### src/rtl/mem_wb_stage_pkg.sv
// Shared ARM pipeline definitions: default path widths, the PC register index,
// and the write-back source encoding.
package mem_wb_stage_pkg;

    localparam int DATA_W_DEF = 32;
    localparam int REG_W_DEF  = 4;
    localparam int PC_IDX     = 15;

    typedef enum logic {
        WB_SEL_ALU = 1'b0,
        WB_SEL_MEM = 1'b1
    } wb_sel_e;

endpackage

### src/rtl/mem_wb_stage_wb_mux.sv
// Write-back source select: returns load data for loads and the ALU result
// for everything else.
module wb_mux
    import mem_wb_stage_pkg::*;
#(
    parameter int DATA_W = DATA_W_DEF
) (
    input  logic              sel,
    input  logic [DATA_W-1:0] alu_result,
    input  logic [DATA_W-1:0] mem_data,
    output logic [DATA_W-1:0] value
);

    wb_sel_e sel_e;

    always_comb begin
        sel_e = wb_sel_e'(sel);
        value = (sel_e == WB_SEL_MEM) ? mem_data : alu_result;
    end

endmodule

### src/rtl/mem_wb_stage.sv
// MEM/WB pipeline register with freeze/flush control, write-back select and a
// retired-instruction counter.
module mem_wb_stage
    import mem_wb_stage_pkg::*;
#(
    parameter int DATA_W = DATA_W_DEF,
    parameter int REG_W  = REG_W_DEF
) (
    input  logic              clk,
    input  logic              rst,
    input  logic              valid_in,
    input  logic              wb_en_in,
    input  logic              mem_read_in,
    input  logic [DATA_W-1:0] alu_result_in,
    input  logic [DATA_W-1:0] mem_data_in,
    input  logic [REG_W-1:0]  dest_in,
    input  logic              freeze,
    input  logic              flush,
    output logic              wb_en,
    output logic [REG_W-1:0]  wb_dest,
    output logic [DATA_W-1:0] wb_value,
    output logic              pc_write,
    output logic [31:0]       retired
);

    logic              valid_q;
    logic              wb_en_q;
    logic              mem_read_q;
    logic [DATA_W-1:0] alu_result_q;
    logic [DATA_W-1:0] mem_data_q;
    logic [REG_W-1:0]  dest_q;
    logic [31:0]       retired_q;

    // Flush wins over freeze; a bubble (valid_in = 0) still captures its data
    // fields so the registers stay deterministic, but valid_q gates any write.
    always_ff @(posedge clk or negedge rst) begin
        if (!rst) begin
            valid_q      <= 1'b0;
            wb_en_q      <= 1'b0;
            mem_read_q   <= 1'b0;
            alu_result_q <= '0;
            mem_data_q   <= '0;
            dest_q       <= '0;
        end else if (flush) begin
            valid_q      <= 1'b0;
            wb_en_q      <= 1'b0;
            mem_read_q   <= 1'b0;
            alu_result_q <= '0;
            mem_data_q   <= '0;
            dest_q       <= '0;
        end else if (!freeze) begin
            valid_q      <= valid_in;
            wb_en_q      <= wb_en_in;
            mem_read_q   <= mem_read_in;
            alu_result_q <= alu_result_in;
            mem_data_q   <= mem_data_in;
            dest_q       <= dest_in;
        end
    end

    always_ff @(posedge clk or negedge rst) begin
        if (!rst) begin
            retired_q <= '0;
        end else if (valid_in && !freeze && !flush) begin
            retired_q <= retired_q + 32'd1;
        end
    end

    wb_mux #(
        .DATA_W(DATA_W)
    ) u_wb_mux (
        .sel        (mem_read_q),
        .alu_result (alu_result_q),
        .mem_data   (mem_data_q),
        .value      (wb_value)
    );

    assign wb_en    = valid_q & wb_en_q;
    assign wb_dest  = dest_q;
    assign pc_write = wb_en & (dest_q == REG_W'(PC_IDX));
    assign retired  = retired_q;

endmodule

### config.mk
export PLATFORM = ihp-sg13g2
export DESIGN_NAME = mem_wb_stage
export DESIGN_NICKNAME = d
export VERILOG_FILES = /design/src/rtl/mem_wb_stage_pkg.sv /design/src/rtl/mem_wb_stage_wb_mux.sv /design/src/rtl/mem_wb_stage.sv
export SDC_FILE = /design/constraint.sdc
export NUM_CORES = 1
export LEC_CHECK = 0
export ABC_AREA = 1
export BUFFER_PORTS_ARGS = -buffer_cell sg13g2_buf_1
export CORE_UTILIZATION = 52
export DETAILED_ROUTE_END_ITERATION = 16
export GPL_TIMING_DRIVEN = 0
export PLACE_DENSITY_LB_ADDON = 0.2
export SYNTH_ARGS = -nofsm -noshare
export SYNTH_HDL_FRONTEND = slang
export SYNTH_SLANG_ARGS = --single-unit
export TNS_END_PERCENT = 20
### constraint.sdc
create_clock -name clk -period 1.8 [get_ports clk]
set_clock_uncertainty 0.15 [all_clocks]
set_input_delay 0.09 -clock clk [delete_from_list [all_inputs] [get_ports clk]]
set_output_delay 0.09 -clock clk [all_outputs]
set_load 0.05 [all_outputs]
# --- Yosys cells after proc, flatten, opt, wreduce, memory -nomap -nowiden ---
# Index checks and enable logic that the tools add are counted.
word_totals:
  regBits: 103
  in_bits: 75
  wordCells: 29
op_classes:
  n_addsub: 1
  n_eq_ne: 2
  mux: 13
  n_bitwise: 2
  reduce_logical: 4
op_table:
  columns: ["op", "count"]
  rows:
  - ["32-bit 2-to-1 mux", 5]
  - ["32-bit by 1-bit adder with 32-bit output (second input constant)", 1]
  - ["4-bit 2-to-1 mux", 2]
  - ["1-bit 2-to-1 mux", 6]
  - ["4-bit equality test (second input constant)", 1]
  - ["1-bit AND", 2]
  - ["1-bit logical AND", 2]
  - ["1-bit zero test", 2]
  - ["2-bit by 1-bit inequality test with 1-bit output (second input constant)", 1]

# --- Longest topological paths before layout ---
# Gate-level depths: netlist of run 1.
depth:
  word_depth: 3
  depth_mapped: 10

# --- Hierarchy ---
# Synthesis of run 1 repeated with hierarchy kept, for this count alone.
unflattened:
  hier_cells: 542
  area_unflattened_um2: 8912.3
by_module_without_submodules:
  columns: ["module", "n_inst", "cells_each", "area_per_inst_um2"]
  rows:
  - ["mem_wb_stage", 1, 438, 7711.2]
  - ["wb_mux", 1, 104, 1201.1]

# --- Worst setup path before layout of run 1 ---
# OpenSTA, ideal clock, no wires.
synth_path:
  path_kind: "reg2reg"
  from: "reg retired_q[0], in the netlist retired[0]"
  to: "reg retired_q[29], in the netlist retired[29]"
  setup_time_ns: 0.121
  arrival_ns: 1.543
  t_required_ns: 1.529
  path_slack_ns: -0.013
  stages_incl_launch_ff: 10
  path_buffers: 0
  period_less_slack_ns: 1.813
  path_cell_list: "dfrbpq_1 > nand2_1 > nor2b_1 > nand3_1 > nor3_2 > nand4_1 > nor3_2 > nand3_1 > nand2_1 > nand2_1"
synth_via:
  elab_chain_len: 1
synth_rtl:
  columns: ["element", "line_no", "rtl"]
  rows:
  - ["from (decl)", "mem_wb_stage.sv:32", "logic [31:0] retired_q;"]
  - ["from (signal assigned)", "mem_wb_stage.sv:65", "retired_q <= retired_q + 32'd1;"]
  - ["32-bit by 1-bit adder with 32-bit output", "mem_wb_stage.sv:65", null]
# Every way passes these cells.
# A chain may end at the register's enable or synchronous reset.

# --- Worst setup path after layout of run 1 ---
layout_path:
  from: "in flush"
  to: "reg retired_q[29], in the netlist retired[29]"
layout_via:
  elab_chain_len: 2
layout_rtl:
  columns: ["element", "line_no", "rtl"]
  rows:
  - ["from (decl)", "mem_wb_stage.sv:18", "input logic flush,"]
  - ["1-bit zero test", "mem_wb_stage.sv:64", "end else if (valid_in && !freeze && !flush) begin"]
  - ["1-bit logical AND", "mem_wb_stage.sv:64", null]
# Every way passes these cells.

==> results.toml, run 1 <==
[detailed_routing]
drtIter0Drc = 221
drcViolationCount = 0
vias_per_cell = 5.368
antenna_violating_nets_post_route = 0
dr.pass1.iters = 4
postRouteWirelength_um = 19570
wl_per_cell_um = 24.28
vias = 4327

[finish]
final_nets = 868
post-route-util_pct = 72.81
nFillCells = 701
antenna_cells = 0
final_area_um2 = 11420
layout.cells.non_filler = 806
layout-drive-gt1-share_pct = 5.831
area.growth.synth_to_final_pct = 37.87

[yosys]
synth-xor-area-share_pct = 3.329
syn_area_um2 = 8285
synthesis.nets = 584
synth_mux_area_share_pct = 0
ys_ff_latch = 103
synth_seq_area_share_pct = 60.91
synth_compound_area_share_pct = 12.37
avgSynthCellArea_um2 = 16.28
synth_comb_area_leader = "simple AND/OR/NAND/NOR gates"
synth_cell_type_count = 18
yosys.area_share.simple_pct = 15.64
ys_warn_count = 1
netlist_instances = 509

[timing]
final_hold_viol_count = 0
drv_fanout = 1
drv_slew = 0
worst_pin_slew_ps = 246.4
relSlewSlack_pct = 90.17
max_freq_mhz = 600.9
tns_ps = 0
min_period_ps = 1664
holdWs_ps = 96.81
period_share_pct = 92.45
setup_viol = 0
setup_ws_ps = 135.9

[pwr]
irDropWorstVdd_uv = 11570
internal-power_mw = 4.223
p_sw_share_pct = 19.60
clockPowerShare_pct = 24.7
combPwrFrac_pct = 12.2
power_switching_mw = 1.030
p_leak_nw = 350.1
p_total_mw = 5.254
seqPwrFrac_pct = 63.1
power.density_nw_per_um2 = 460.0

[cts]
cts_root_buffer = "buf_4"
path_clk_slew_ps = 40
clock_sinks = 103
cts_buffer_depth = 2
cts_buffers = 17
clkLatencyLatePin_ps = 330
cts_tree = "done"
htree_levels = 4

[global_route]
grt-ovfl-total = 0
grt_pass1_vias = 4545
grt_max_degree = 17
grtUsageTotal_pct = 10.29
grt_pass1_wl_um = 30880
antenna_found_initial = 0

[placement]
place_inst = 694
dp_hpwl_um = 13940
place_area_um2 = 9633
place_ws_ps = -227.0
port_buffers = 144
gp_congestion = 0.5225

[die]
dieArea_um2 = 25990
fp.coreArea_um2 = 15690
rows = 33
start_util_pct = 52.81
die_y_um = 161.2
die_w_um = 161.2
nWellTaps = 0
io-pin-count = 145

[setup_path]
ff2ff_path_depth = 10
r2r_start = "retired[0]$_DFFE_PN0P_"
slowest_delay_ps = 360
cpMostUsedCell = "nor3_2"
critPathRequiredTime_ps = 1870
r2r_slack_ps = 230
cpMaxStageDelayCell = "dlygate4sd3_1"
r2r-end = "retired[29]$_DFFE_PN0P_"
crit_fanout = 6
crit_chain = "dlygate4sd3_1 -> buf_1 -> nor3_2 -> nand3_1 -> nor3_2 -> nand4_1 -> buf_4 -> nor3_2 -> nand3_1 -> nand2_1 -> nand2_1"
critPathArrivalTime_ps = 1730
cp-start-kind = "input port"
endpoint_kind = "flip-flop"
crit_type = "input port to flip-flop"

[hold_path]
worstHoldPathType = "input port to asynchronous set/reset pin"

[run_status]
failed_checks = "max-fanout violations"
status = "complete, but fails checks"

[flow_run]
max-cap-violations = 0
worst max-delay path, delay by kind of cell:
kind / cells / cell delay, ps
AND/OR/NAND/NOR: 8 / 1070
buffers and inverters: 3 / 570
registers in the layout, indices dropped and copies added (netlist names):
register and cells:
alu_result_q 32, mem_data_q 32, mem_read_q 1, retired 32, valid_q 1, wb_dest 4, wb_en_q 1
synthesized netlist by cell type:
library cell  number  area, um^2
nor2b_2            1       12.70
xor2_1             8       116.1
nor3_1             3       27.22
nand4_1            6       65.32
nor2_1            15       108.9
and4_1             1       14.52
buf_1             23       166.9
xnor2_1           11       159.7
nor3_2             4       65.32
a21oi_1           11       99.79
nand3_1            6       54.43
nand2_1          118       856.4
inv_2              1       7.258
nor2b_1            6       54.43
inv_1             86       468.1
o21ai_1          102       925.3
nand2b_1           4       36.29
dfrbpq_1         103        5046
repair_timing:
action | CTS | global route
resized for setup | 0 | 20
endpoints found under the hold margin | 76 | 0
setup buffers | 2 | 3
setup endpoints to repair | 11 | 40
pin swaps | 1 | 3
hold buffers | 75 | 0
cell families after synthesis:
| logic type | Yosys count |
|---|---|
| XOR/XNOR | 19 |
| buffers and inverters | 110 |
| flip-flops | 103 |
| AO/OA/AOI/OAI | 113 |
| AND/OR/NAND/NOR | 164 |
area by class of cell:
type	count	area, um^2	area share, %
Inverter	87	475.4	4.162
Buffer	23	166.9	1.461
Clock inverter	9	48.99	0.4289
Timing Repair Buffer	265	2647	23.18
Clock buffer	23	435.5	3.813
Multi-Input combinational cell	296	2596	22.73
Sequential cell	103	5051	44.23
power groups by stage:
stage                     logic (mW)  registers [mW]  clock network [mW]
after floorplan                0.225            3.43                   0
final                          0.643            3.31                1.30
after global placement         0.481            3.36                   0
after CTS                      0.629            3.32                1.32
after global routing           0.690            3.33                1.41
after detailed placement       0.513            3.35                   0
layer usage:
metal	global-route usage [%]	routed length, um
Metal2	27.45	10990
Metal5	0	0
Metal4	0	353
Metal3	15.15	8229
placed cells by master, fill, tap and decap left out, drive strengths merged:
master,count
inv,96
buf,236
a21oi,11
dfrbpq,103
nand2,118
xnor2,11
nor2,15
nand4,6
nand2b,4
dlygate4sd3,75
nor2b,7
nor3,7
xor2,8
o21ai,102
and4,1
nand3,6
worst max-delay path by stage:
| stage | start | endpoint | slack [ps] | depth (start not counted) |
|---|---|---|---|---|
| floorplan | retired[7]$_DFFE_PN0P_ | retired[29]$_DFFE_PN0P_ | 70 | 9 |
| global placement | rst | alu_result_q[5]$_DFFE_PN0P_ | -1100 | 1 |
| CTS | flush | retired[29]$_DFFE_PN0P_ | 20 | 11 |
| finish | flush | retired[29]$_DFFE_PN0P_ | 140 | 11 |
| global route | flush | retired[29]$_DFFE_PN0P_ | -6 | 11 |
| detailed placement | flush | retired[29]$_DFFE_PN0P_ | -230 | 9 |
No activity file was read; power rests on OpenSTA's default activity.
==> inputs of run 2 (changes only) <==
- CORE_ASPECT_RATIO: default -> 1.1
==> results.toml, run 2 (synthesis gave the netlist of run 1 again) <==
[detailed_routing]
vias = 4437
antenna_violating_nets_post_route = 0
wl_per_cell_um = 24.70
drcViolationCount = 0
drtIter0Drc = 234
dr.pass1.iters = 4
postRouteWirelength_um = 19840
vias_per_cell = 5.526

[pwr]
p_total_mw = 5.245
seqPwrFrac_pct = 63.2
p_leak_nw = 327.0
internal-power_mw = 4.222
combPwrFrac_pct = 12.1
clockPowerShare_pct = 24.6
p_sw_share_pct = 19.49
power_switching_mw = 1.022
irDropWorstVdd_uv = 16090
power.density_nw_per_um2 = 460.4

[finish]
final_cell_mix = "196 x buf_1, 118 x nand2_1, 102 x o21ai_1"
layout.cells.non_filler = 803
layout-drive-gt1-share_pct = 5.729
antenna_cells = 0
area.growth.synth_to_final_pct = 37.52
final_area_um2 = 11390
final_common_cell = "buf_1"
post-route-util_pct = 73.87
final_nets = 865
nFillCells = 697

[setup_path]
ff2ff_path_depth = 10
crit_type = "input port to flip-flop"
worst-path-buf-inv = 3
cpMostUsedCell = "nor3_2"
endpoint_kind = "flip-flop"
r2r_slack_ps = 170
critical_path.endpoint = "retired[29]$_DFFE_PN0P_"
crit_fanout = 6
path_delay_family = "simple AND/OR/NAND/NOR gates"
cp.depth = 11
r2r_start = "retired[0]$_DFFE_PN0P_"
r2r-end = "retired[29]$_DFFE_PN0P_"
cp-start-kind = "input port"
slowest_delay_ps = 360
crit_chain = "dlygate4sd3_1 -> buf_1 -> nor3_2 -> nand3_1 -> nor3_2 -> nand4_1 -> buf_1 -> nor3_2 -> nand3_1 -> nand2_1 -> nand2_1"
critPathRequiredTime_ps = 1870
crit_start = "freeze"
cpMaxStageDelayCell = "dlygate4sd3_1"
critPathArrivalTime_ps = 1760

[hold_path]
worstHoldPathType = "input port to asynchronous set/reset pin"

[global_route]
grt-ovfl-total = 0
grt_pass1_wl_um = 31170
grt_pass1_vias = 4562
grt_max_degree = 17
grtUsageTotal_pct = 10.47
antenna_found_initial = 0

[timing]
tns_ps = 0
setup_viol = 0
drv_slew = 0
drv_fanout = 1
min_period_ps = 1695
worst_pin_slew_ps = 253.9
period_share_pct = 94.15
rsz0062_at_grt = "true"
setup_ws_ps = 105.3
max_freq_mhz = 590.1
final_hold_viol_count = 0
relSlewSlack_pct = 89.88
holdWs_ps = 16.33

[placement]
place_inst = 692
port_buffers = 144
place_ws_ps = -187.6
dp_hpwl_um = 14130
place_area_um2 = 9618
gp_congestion = 0.5418

[cts]
cts_buffers = 17
clkLatencyLatePin_ps = 330
htree_levels = 4
cts_buffer_depth = 2
cts_root_buffer = "buf_4"
clock_sinks = 103
cts_tree = "done"
path_clk_slew_ps = 40

[run_status]
failed_checks = "max-fanout violations"
status = "complete, but fails checks"

[die]
start_util_pct = 53.72
io-pin-count = 145
dieArea_um2 = 26000
die_w_um = 155.3
fp.coreArea_um2 = 15420
nWellTaps = 0
die_y_um = 167.4
rows = 34

[flow_run]
max-cap-violations = 0
==> run 2: cell types whose count changed in the layout (fill, tap and decap cells not counted) <==
cell and delta:
buf_4 -1, buf_1 -2
==> run 2: worst reg2reg max path, delay by kind of cell, from the launching register on <==
kind	cells	stage delay, ps
AND/OR/NAND/NOR	9	1030
buffers and inverters	1	120
flip-flops	1	210
==> run 2: cell type report <==
type	instances	area (um^2)	area share, %
sequential	103	5051	44.34
timing repair buffer	262	2618	22.98
multi-input combinational	296	2596	22.79
inverter	87	475.4	4.173
clock buffer	23	435.5	3.822
buffer	23	166.9	1.465
clock inverter	9	48.99	0.4300
==> run 2: worst min path at each step <==
stage / cells past startpoint / start / slack (ps) / to
finish: 2 / rst / 20 / mem_data_q[17]$_DFFE_PN0P_
global route: 2 / rst / 20 / mem_data_q[0]$_DFFE_PN0P_
CTS: 2 / rst / 20 / alu_result_q[17]$_DFFE_PN0P_
detailed placement: 3 / mem_data_in[4] / 100 / mem_data_q[4]$_DFFE_PN0P_
global placement: 3 / alu_result_in[23] / 100 / alu_result_q[23]$_DFFE_PN0P_
floorplan: 0 / rst / 40 / alu_result_q[0]$_DFFE_PN0P_
==> run 2: per-layer routing <==
metal,GRT usage (%),vias up,wire [um]
Metal5,0,-,6
Metal4,0.2408,2,856
Metal3,15.36,147,8116
Metal2,27.59,2035,10860
Metal1,-,2253,-
==> run 2: power by group through the flow <==
stage | logic [mW] | clock network (mW) | registers (mW)
after floorplan | 0.225 | 0 | 3.43
after global placement | 0.483 | 0 | 3.36
after detailed placement | 0.513 | 0 | 3.35
after CTS | 0.628 | 1.32 | 3.32
after global routing | 0.690 | 1.41 | 3.33
final | 0.637 | 1.29 | 3.32
==> run 2: timing repair <==
item / 4_1_cts / 5_1_grt
setup buffers: 3 / 1
hold endpoints to repair: 76 / 0
pin swaps: 1 / 1
gates resized for setup: 0 / 19
hold buffers: 75 / 0
setup endpoints to repair: 11 / 36
